[config.mk]
export PLATFORM = ihp-sg13g2
export DESIGN_NAME = decoder_64b66b
export DESIGN_NICKNAME = d
export VERILOG_FILES = /design/src/rtl/decoder_64b66b.sv
export SDC_FILE = /design/constraint.sdc
export NUM_CORES = 1
export LEC_CHECK = 0
export BUFFER_PORTS_ARGS = -buffer_cell sg13g2_buf_2
export CAP_MARGIN = 15
export CORE_MARGIN = 35
export CORE_UTILIZATION = 50
export DETAILED_ROUTE_END_ITERATION = 8
export GPL_TIMING_DRIVEN = 0
export PLACE_DENSITY = 0.72
export REMOVE_ABC_BUFFERS = 1
export SLEW_MARGIN = 20
export SYNTH_ARGS = -nofsm -noshare
export SYNTH_HDL_FRONTEND = slang
export SYNTH_SLANG_ARGS = --single-unit
[constraint.sdc]
create_clock -name clk -period 2.63 [get_ports clk]
set_input_delay 0.526 -clock clk [delete_from_list [all_inputs] [get_ports clk]]
set_output_delay 0.526 -clock clk [all_outputs]
set_load 0.005 [all_outputs]
[src/rtl/decoder_64b66b.sv]
// Receive-side 64B/66B decoder: one 66-bit block per handshake in, two XGMII beats out
// (lanes 0-3, then lanes 4-7). Unrecognised blocks decode to error characters and are counted.
module decoder_64b66b #(
  parameter int XGMII_DATA_WIDTH = 32,
  parameter int XGMII_DATA_BYTES = XGMII_DATA_WIDTH / 8,
  parameter int PCS_DATA_WIDTH   = 66,
  parameter int ERR_CNT_WIDTH    = 16
) (
  input  logic                        clk,
  input  logic                        rst,
  input  logic [PCS_DATA_WIDTH-1:0]   encoded_data_in,
  input  logic                        encoded_valid_in,
  output logic                        encoded_ready_out,
  output logic [XGMII_DATA_WIDTH-1:0] xgmii_data_out,
  output logic [XGMII_DATA_BYTES-1:0] xgmii_ctrl_out,
  output logic                        xgmii_valid_out,
  input  logic                        xgmii_ready_in,
  output logic                        decode_error,
  output logic [ERR_CNT_WIDTH-1:0]    error_count
);

  localparam int BLK_W = 2 * XGMII_DATA_WIDTH;
  localparam int BLK_C = 2 * XGMII_DATA_BYTES;

  localparam logic [1:0] SYNC_DATA = 2'b01;
  localparam logic [1:0] SYNC_CTRL = 2'b10;

  localparam logic [7:0] CH_IDLE  = 8'h07;
  localparam logic [7:0] CH_START = 8'hFB;
  localparam logic [7:0] CH_TERM  = 8'hFD;
  localparam logic [7:0] CH_ERR   = 8'hFE;

  localparam logic [7:0] BT_IDLE = 8'h1E;
  localparam logic [7:0] BT_S0   = 8'h78;
  localparam logic [7:0] BT_S4   = 8'h33;
  localparam logic [7:0] BT_T0   = 8'h87;
  localparam logic [7:0] BT_T1   = 8'h99;
  localparam logic [7:0] BT_T2   = 8'hAA;
  localparam logic [7:0] BT_T3   = 8'hB4;
  localparam logic [7:0] BT_T4   = 8'hCC;
  localparam logic [7:0] BT_T5   = 8'hD2;
  localparam logic [7:0] BT_T6   = 8'hE1;
  localparam logic [7:0] BT_T7   = 8'hFF;

  typedef enum logic [1:0] {
    ST_EMPTY,
    ST_LOW,
    ST_HIGH
  } state_t;

  state_t                      state_q;
  logic [XGMII_DATA_WIDTH-1:0] data_q;
  logic [XGMII_DATA_BYTES-1:0] ctrl_q;
  logic [XGMII_DATA_WIDTH-1:0] hi_data_q;
  logic [XGMII_DATA_BYTES-1:0] hi_ctrl_q;
  logic                        valid_q;
  logic                        err_q;
  logic [ERR_CNT_WIDTH-1:0]    err_cnt_q;

  logic [BLK_W-1:0] blk_data_d;
  logic [BLK_C-1:0] blk_ctrl_d;
  logic             blk_bad_d;
  logic [63:0]      term_payload;
  int               term_lane;
  logic [1:0]       sync;
  logic [7:0]       btype;
  logic             accept;

  assign sync   = encoded_data_in[65:64];
  assign btype  = encoded_data_in[63:56];

  // The high beat's slot frees up in the same cycle it transfers, so a new block can follow back-to-back.
  assign encoded_ready_out = (state_q == ST_EMPTY) || ((state_q == ST_HIGH) && xgmii_ready_in);
  assign accept            = encoded_valid_in && encoded_ready_out;

  always_comb begin
    // NOTE: every signal driven here gets a default first, so no path through the case can infer a latch.
    blk_data_d   = {BLK_C{CH_ERR}};
    blk_ctrl_d   = '1;
    blk_bad_d    = 1'b1;
    term_lane    = BLK_C;
    term_payload = '0;

    if (sync == SYNC_DATA) begin
      blk_data_d = encoded_data_in[63:0];
      blk_ctrl_d = '0;
      blk_bad_d  = 1'b0;
    end else if (sync == SYNC_CTRL) begin
      blk_bad_d = 1'b0;
      case (btype)
        BT_IDLE: begin
          blk_data_d = {BLK_C{CH_IDLE}};
          blk_ctrl_d = '1;
        end
        BT_S0: begin
          blk_data_d = {encoded_data_in[55:0], CH_START};
          blk_ctrl_d = 8'h01;
        end
        BT_S4: begin
          blk_data_d = {encoded_data_in[23:0], CH_START, {4{CH_IDLE}}};
          blk_ctrl_d = 8'h1F;
        end
        BT_T0:   term_lane = 0;
        BT_T1:   term_lane = 1;
        BT_T2:   term_lane = 2;
        BT_T3:   term_lane = 3;
        BT_T4:   term_lane = 4;
        BT_T5:   term_lane = 5;
        BT_T6:   term_lane = 6;
        BT_T7:   term_lane = 7;
        default: blk_bad_d = 1'b1;
      endcase

      // Terminate with n data bytes: they sit left-justified in the payload, lane n is /T/, the rest idle.
      if (term_lane < BLK_C) begin
        term_payload = {8'h00, encoded_data_in[55:0]} >> (8 * (BLK_C - 1 - term_lane));
        for (int l = 0; l < BLK_C; l++) begin
          if (l < term_lane) begin
            blk_data_d[8*l +: 8] = term_payload[8*l +: 8];
            blk_ctrl_d[l]        = 1'b0;
          end else if (l == term_lane) begin
            blk_data_d[8*l +: 8] = CH_TERM;
            blk_ctrl_d[l]        = 1'b1;
          end else begin
            blk_data_d[8*l +: 8] = CH_IDLE;
            blk_ctrl_d[l]        = 1'b1;
          end
        end
      end
    end
  end

  always_ff @(posedge clk or negedge rst) begin
    if (!rst) begin
      state_q   <= ST_EMPTY;
      data_q    <= {XGMII_DATA_BYTES{CH_IDLE}};
      ctrl_q    <= '1;
      hi_data_q <= {XGMII_DATA_BYTES{CH_IDLE}};
      hi_ctrl_q <= '1;
      valid_q   <= 1'b0;
      err_q     <= 1'b0;
      err_cnt_q <= '0;
    end else begin
      // NOTE: non-blocking assignments throughout, so every register here sees pre-edge values.
      err_q <= 1'b0;
      if (accept) begin
        state_q   <= ST_LOW;
        data_q    <= blk_data_d[XGMII_DATA_WIDTH-1:0];
        ctrl_q    <= blk_ctrl_d[XGMII_DATA_BYTES-1:0];
        hi_data_q <= blk_data_d[BLK_W-1:XGMII_DATA_WIDTH];
        hi_ctrl_q <= blk_ctrl_d[BLK_C-1:XGMII_DATA_BYTES];
        valid_q   <= 1'b1;
        err_q     <= blk_bad_d;
        if (blk_bad_d && (err_cnt_q != {ERR_CNT_WIDTH{1'b1}})) begin
          err_cnt_q <= err_cnt_q + ERR_CNT_WIDTH'(1);
        end
      end else begin
        case (state_q)
          ST_LOW: begin
            if (xgmii_ready_in) begin
              state_q <= ST_HIGH;
              data_q  <= hi_data_q;
              ctrl_q  <= hi_ctrl_q;
            end
          end
          ST_HIGH: begin
            if (xgmii_ready_in) begin
              state_q <= ST_EMPTY;
              valid_q <= 1'b0;
            end
          end
          default: ;
        endcase
      end
    end
  end

  assign xgmii_data_out  = data_q;
  assign xgmii_ctrl_out  = ctrl_q;
  assign xgmii_valid_out = valid_q;
  assign decode_error    = err_q;
  assign error_count     = err_cnt_q;

endmodule

Word-level counts from Yosys, hierarchy flattened
Cells that the tools add are included.

cells by class
  $add $sub $neg = 2
  magnitude comparators = 9
  eq/ne operators = 25
  shift operators = 1
  mux-type cells = 52
  reductions and logical operators = 15

operators by type and width
  cell                   number
  $mux 64                3
  $pmux 64 s3            1
  $mux 32                5
  $mux 8                 19
  $eq 4x32->1 const A    4
  $lt 4x32->1 const A    4
  $eq 3x32->1 const A    2
  $eq 8x8->1 const B     8
  $lt 3x32->1 const A    2
  $shr 56x32->64         1
  $eq 2x32->1 const A    1
  $logic_not 32->1       1
  $lt 1x32->1 const A    1
  $lt 2x32->1 const A    1
  $lt 32x5->1 const B    1
  $pmux 4 s8             1
  $sub 4x29->29 const A  1
  $add 16x1->16 const B  1
  $ne 16x16->1 const B   1
  $pmux 8 s2             1
  $mux 1                 15
  $mux 4                 3
  $reduce_or 11->1       1
  $eq 8x5->1 const B     1
  other kinds (14)       25

word-level totals
  register bits = 92
  bits of input ports = 70
  output and inout port bits = 55
  word-level logic and storage cells = 112

Logic depth before layout (Yosys ltp)
  word-level depth = 11
  gate-level depth with buffers = 11
  depth with buffers taken out = 7

Least setup slack after synthesis
OpenSTA, ideal clock, no wires.

  path kind = in2reg
  start = input port encoded_data_in[63]
  end = register data_q[9] (netlist: xgmii_data_out[9])
  library setup time = 0.129 ns
  arrival time = 1.747 ns
  path slack = 0.754 ns
  stages on the path = 10
  path buffers = 3
  cells stage by stage = buf_16 nor2b_2 and4_2 buf_8 nor4_2 buf_8 mux2_1 a22oi_1 nand4_1 o21ai_1

on the way
  cells in the longest elaborated chain, start to end = 11

ends and longest elaborated chain
  what                                          line      source
  from (decl)                                   11        input logic [PCS_DATA_WIDTH-1:0] encoded_data_in,
  $eq 8x8->1                                    90        case (btype)
  $pmux 4 s8                                    90
  $mux 32                                       88        end else if (sync == SYNC_CTRL) begin
  $mux 32                                       84        if (sync == SYNC_DATA) begin
  $sub 4x29->29 or $eq 2x32->1 (tied branches)  116, 121
  $shr 56x32->64 or $mux 8 (tied branches)      116, 121
  $mux 8                                        118       if (l < term_lane) begin
  $mux 64 (*)                                   115       if (term_lane < BLK_C) begin
  $mux 64 (*)                                   88
  $mux 64 (*)                                   84
  $mux 32 (*)                                   146       if (accept) begin
  to (signal assigned)                          136       data_q <= {XGMII_DATA_BYTES{CH_IDLE}};
  to (signal assigned)                          148       data_q <= blk_data_d[XGMII_DATA_WIDTH-1:0];
  to (signal assigned)                          162       data_q <= hi_data_q;
  to (decl)                                     52        logic [XGMII_DATA_WIDTH-1:0] data_q;

Mark *: on every way between the ends. The rest lies on a longest branch, timed or not. The select of a mux whose other input is x is not followed.
A chain may end at the register's enable or synchronous reset.

Worst setup path after layout
  start = input port encoded_data_in[59]
  end = register data_q[5] (netlist: xgmii_data_out[5])

on the way
  cells in the longest elaborated chain, start to end = 11

ends and longest elaborated chain
  what                                               line
  $eq 8x8->1                                         90
  $pmux 4 s8                                         90
  $mux 32                                            88
  $mux 32                                            84
  $sub 4x29->29 or $logic_not 32->1 (tied branches)  116, 121
  $shr 56x32->64 or $mux 8 (tied branches)           116, 121
  $mux 8                                             118
  $mux 64 (*)                                        115
  $mux 64 (*)                                        88
  $mux 64 (*)                                        84
  $mux 32 (*)                                        146

Marks and branches as above.

==> flow_metrics.py <==
metrics = {
    "setup_path": {
        "path_delay_family": "buffers and inverters",
        "timing_worst_setup_path_type": "primary input to register",
        "timing.critical_path.to_type": "register",
        "worst-path-max-fanout": 8,
        "crit_path_top_delay_cell": "and4_2",
        "critPathArrivalTime_ps": 2780,
        "combined_buffer_and_inverter_count_along_the_critical_path": 7,
        "critPathRequiredTime_ps": 2790,
        "most_common_cell_on_crit_path": "buf_2",
        "worstPathCellList": "buf_2 -> buf_1 -> and2_1 -> and4_2 -> buf_2 -> or4_2 -> buf_1 -> buf_2 -> buf_2 -> buf_4 -> mux2_1 -> a221oi_1 -> a221oi_1",
        "critical-path-max-stage-delay_ps": 260,
        "cp-start-kind": "primary input",
    },
    "global_routing": {
        "first_pass_grt_wire_length_um": 61200,
        "antenna_found_initial": 0,
        "grt-ovfl-total": 0,
        "grt_pass1_vias": 8126,
        "groute.usage.overall_pct": 9.90,
        "pin_count_of_the_biggest_net_entering_global_routing": 17,
    },
    "synth": {
        "share_of_the_synthesized_area_in_the_top_cell_type_pct": 33.4,
        "top_cells_by_area_synth": "dfrbpq_1, o21ai_1, mux2_1",
        "synthesis.yosys.warnings": 1,
        "yosysSeqAreaShare_pct": 33.4,
        "ys.flop_type": "dfrbpq_1",
        "syn_avg_cell_area_sq_um": 14.4,
        "synthDistinctLibCells": 41,
        "syn_inst": 940,
        "area_of_the_mapped_netlist_sq_um": 13500,
        "synthDominantAreaCellType": "dfrbpq_1",
        "yosys_register_bits": 92,
    },
    "timing": {
        "tightest_slew_ps": 421,
        "finalSetupViolations": 0,
        "fanout_violations": 1,
        "hold_violations_final": 0,
        "clock_skew_ps": 11.0,
        "final_period_minus_worst_setup_slack_ps": 2610,
        "final_min_period_over_clock_period_pct": 99.4,
        "drv_slew": 0,
        "achievable-frequency_mhz": 383,
        "finalHoldWorstSlack_ps": 287,
        "max-slew-margin-rel_pct": 83.2,
    },
    "cells_and_area": {
        "layout.cells.most_common_list": "buf_2, o21ai_1, buf_1",
        "post-route-util_pct": 57.9,
        "area_delta_synth_final_pct": 11.7,
        "layout.cells.most_common": "buf_2",
        "layout-drive-gt1-share_pct": 17.1,
        "num_antenna_cells": 0,
        "layoutNonFillerInstCount": 1112,
        "nNetsFinal": 1180,
    },
    "drt": {
        "avgRoutedWirePerCell_um": 38.0,
        "detail_route.first_pass.iterations": 5,
        "initialDrtViolationCount": 719,
        "wl_um": 42200,
        "detail_route.drc_violations": 0,
        "vias": 8332,
        "drtAntennaViolNets": 0,
        "via_per_inst": 7.49,
    },
    "placement": {
        "hpwl_um": 33200,
        "portBuffers": 124,
        "gp_congestion": 0.520,
        "dp_cells": 1090,
    },
    "job": {
        "max_cap_violations": 0,
    },
    "pwr": {
        "combPwrFrac_pct": 25.7,
        "power_density_nw_per_um2": 377,
        "psw_mw": 1.48,
        "power_frac_seq_pct": 50.2,
        "internal_power_mw": 4.20,
        "power.share.switching_pct": 26.1,
        "power.ir.vdd_worst_mv": 6.09,
        "pwr-share-clk_pct": 24.1,
        "power_leakage_nw": 764,
    },
    "clock_network": {
        "clock_sinks": 92,
        "tritoncts": "built",
        "worstSkewPairLatency_ps": 310,
        "cts-buffers-inserted": 17,
        "cts_hold_buffers_added": 0,
        "number_of_levels_in_the_clock_h_tree": 4,
        "cts_max_path_buffers": 2,
        "cts.root.buffer_cell": "buf_8",
        "cts.reportedPaths.clkPinSlew_ps": 30,
    },
    "hold_path": {
        "hold_path_class": "register to register",
    },
    "floorplan": {
        "initial_cell_density_of_the_core_pct": 51.8,
        "floorplan.die.width_um": 234,
        "io_pins": 125,
        "design.core.area_sq_um": 26100,
        "row_count": 42,
        "tap_cells": 0,
        "design.die.area_sq_um": 54900,
        "die_y_extent_um": 234,
    },
    "outcome": {
        "failed_checks": "fanout limit",
        "run_status": "complete, but fails checks",
    },
}
==> worst reg2reg max path, stage by stage (launching register included) <==
cell and delay, ps:
dfrbpq_1 220, nand2b_1 120, nor2_1 140, buf_1 260, buf_1 240, buf_1 240, nand2_1 350, o21ai_1 190
a221oi_1 110
==> metrics by stage <==
stage,setup slack [ps],power [mW],setup TNS [ps],cell area (sq um)
6_report,16.3,5.68,0,15100
5_1_grt,-0.0127,5.95,-0.0127,15100
4_1_cts,17.9,5.70,0,15100
3_5_place_dp,-645,4.32,-12530,14300
3_3_place_gp,-1380,4.28,-65920,13400
2_1_floorplan,53.2,3.62,0,12300
==> power by group through the flow <==
stage	Sequential [mW]	Combinational [mW]	Clock, mW
after floorplan	2.83	0.787	0
after global placement	2.86	1.42	0
after detailed placement	2.87	1.45	0
after CTS	2.85	1.46	1.38
after global routing	2.90	1.62	1.43
final	2.86	1.46	1.37
==> Yosys cell counts, types with 5 or more instances <==
library cell  count
nor2b_1          13
nor2_1           54
buf_8            22
nand3_1          20
and2_1           22
nor4_2            7
a221oi_1         46
nand2_1          95
mux2_2           10
and4_1            9
buf_1            55
dfrbpq_1         92
buf_4             5
a21oi_1          79
mux2_1           48
a21o_1           16
nand2b_1         36
nand4_1          17
or4_1             7
o21ai_1         114
xnor2_1          10
a22oi_1          61
inv_1            36
nor3_1           15
buf_2            11
==> final timing paths <==
check	slack, ps	from	cells after the start	to
worst max-delay path	20	encoded_data_in[59]	13	xgmii_data_out[5]
worst min-delay path	290	error_count[10]	1	error_count[10]
worst max register to register	600	state_q[0]	8	xgmii_data_out[3]
worst min register to register	290	error_count[10]	1	error_count[10]
max in group asynchronous	1430	rst	4	hi_data_q[26]
min in group asynchronous	640	rst	2	xgmii_data_out[25]
==> layer usage <==
metal / vias to the layer above / wire length, um / track usage (%)
Metal4: 41 / 3720 / 0.459
Metal2: 3886 / 18600 / 22.8
Metal3: 600 / 19500 / 16.8
Metal1: 3805 / - / -
Metal5: - / 392 / 0.0818
==> cell type report <==
| type | count | area [sq um] |
|---|---|---|
| clock buffer | 17 | 749 |
| clock inverter | 4 | 21.8 |
| fill | 1484 | 11000 |
| inverter | 36 | 196 |
| multi-input combinational | 716 | 7580 |
| sequential | 92 | 4510 |
| timing repair buffer | 247 | 2040 |
==> cell families (layout without fill, tap and decap cells) <==
kind of cell	after synthesis	after routing	share of synthesized area (%)
AND/OR/NAND/NOR	328	328	22.4
flip-flops	92	92	33.4
multiplexers	58	58	7.93
XOR/XNOR	13	13	1.40
AO/OA/AOI/OAI	317	317	24.4
buffers and inverters	132	304	10.5
==> what timing repair did <==
action / 4_1_cts / 5_1_grt
setup endpoints to repair: 15 / 15
gates cloned: 0 / 0
resized for setup: 5 / 6
setup buffers: 0 / 1
==> registers in the layout, indices dropped and copies added (netlist names) <==
signal and flops:
hi_data_q 32, xgmii_data_out 32, error_count 16, hi_ctrl_q 4, xgmii_ctrl_out 4, state_q 2
decode_error 1, xgmii_valid_out 1
No activity file was read; power rests on OpenSTA's default activity.
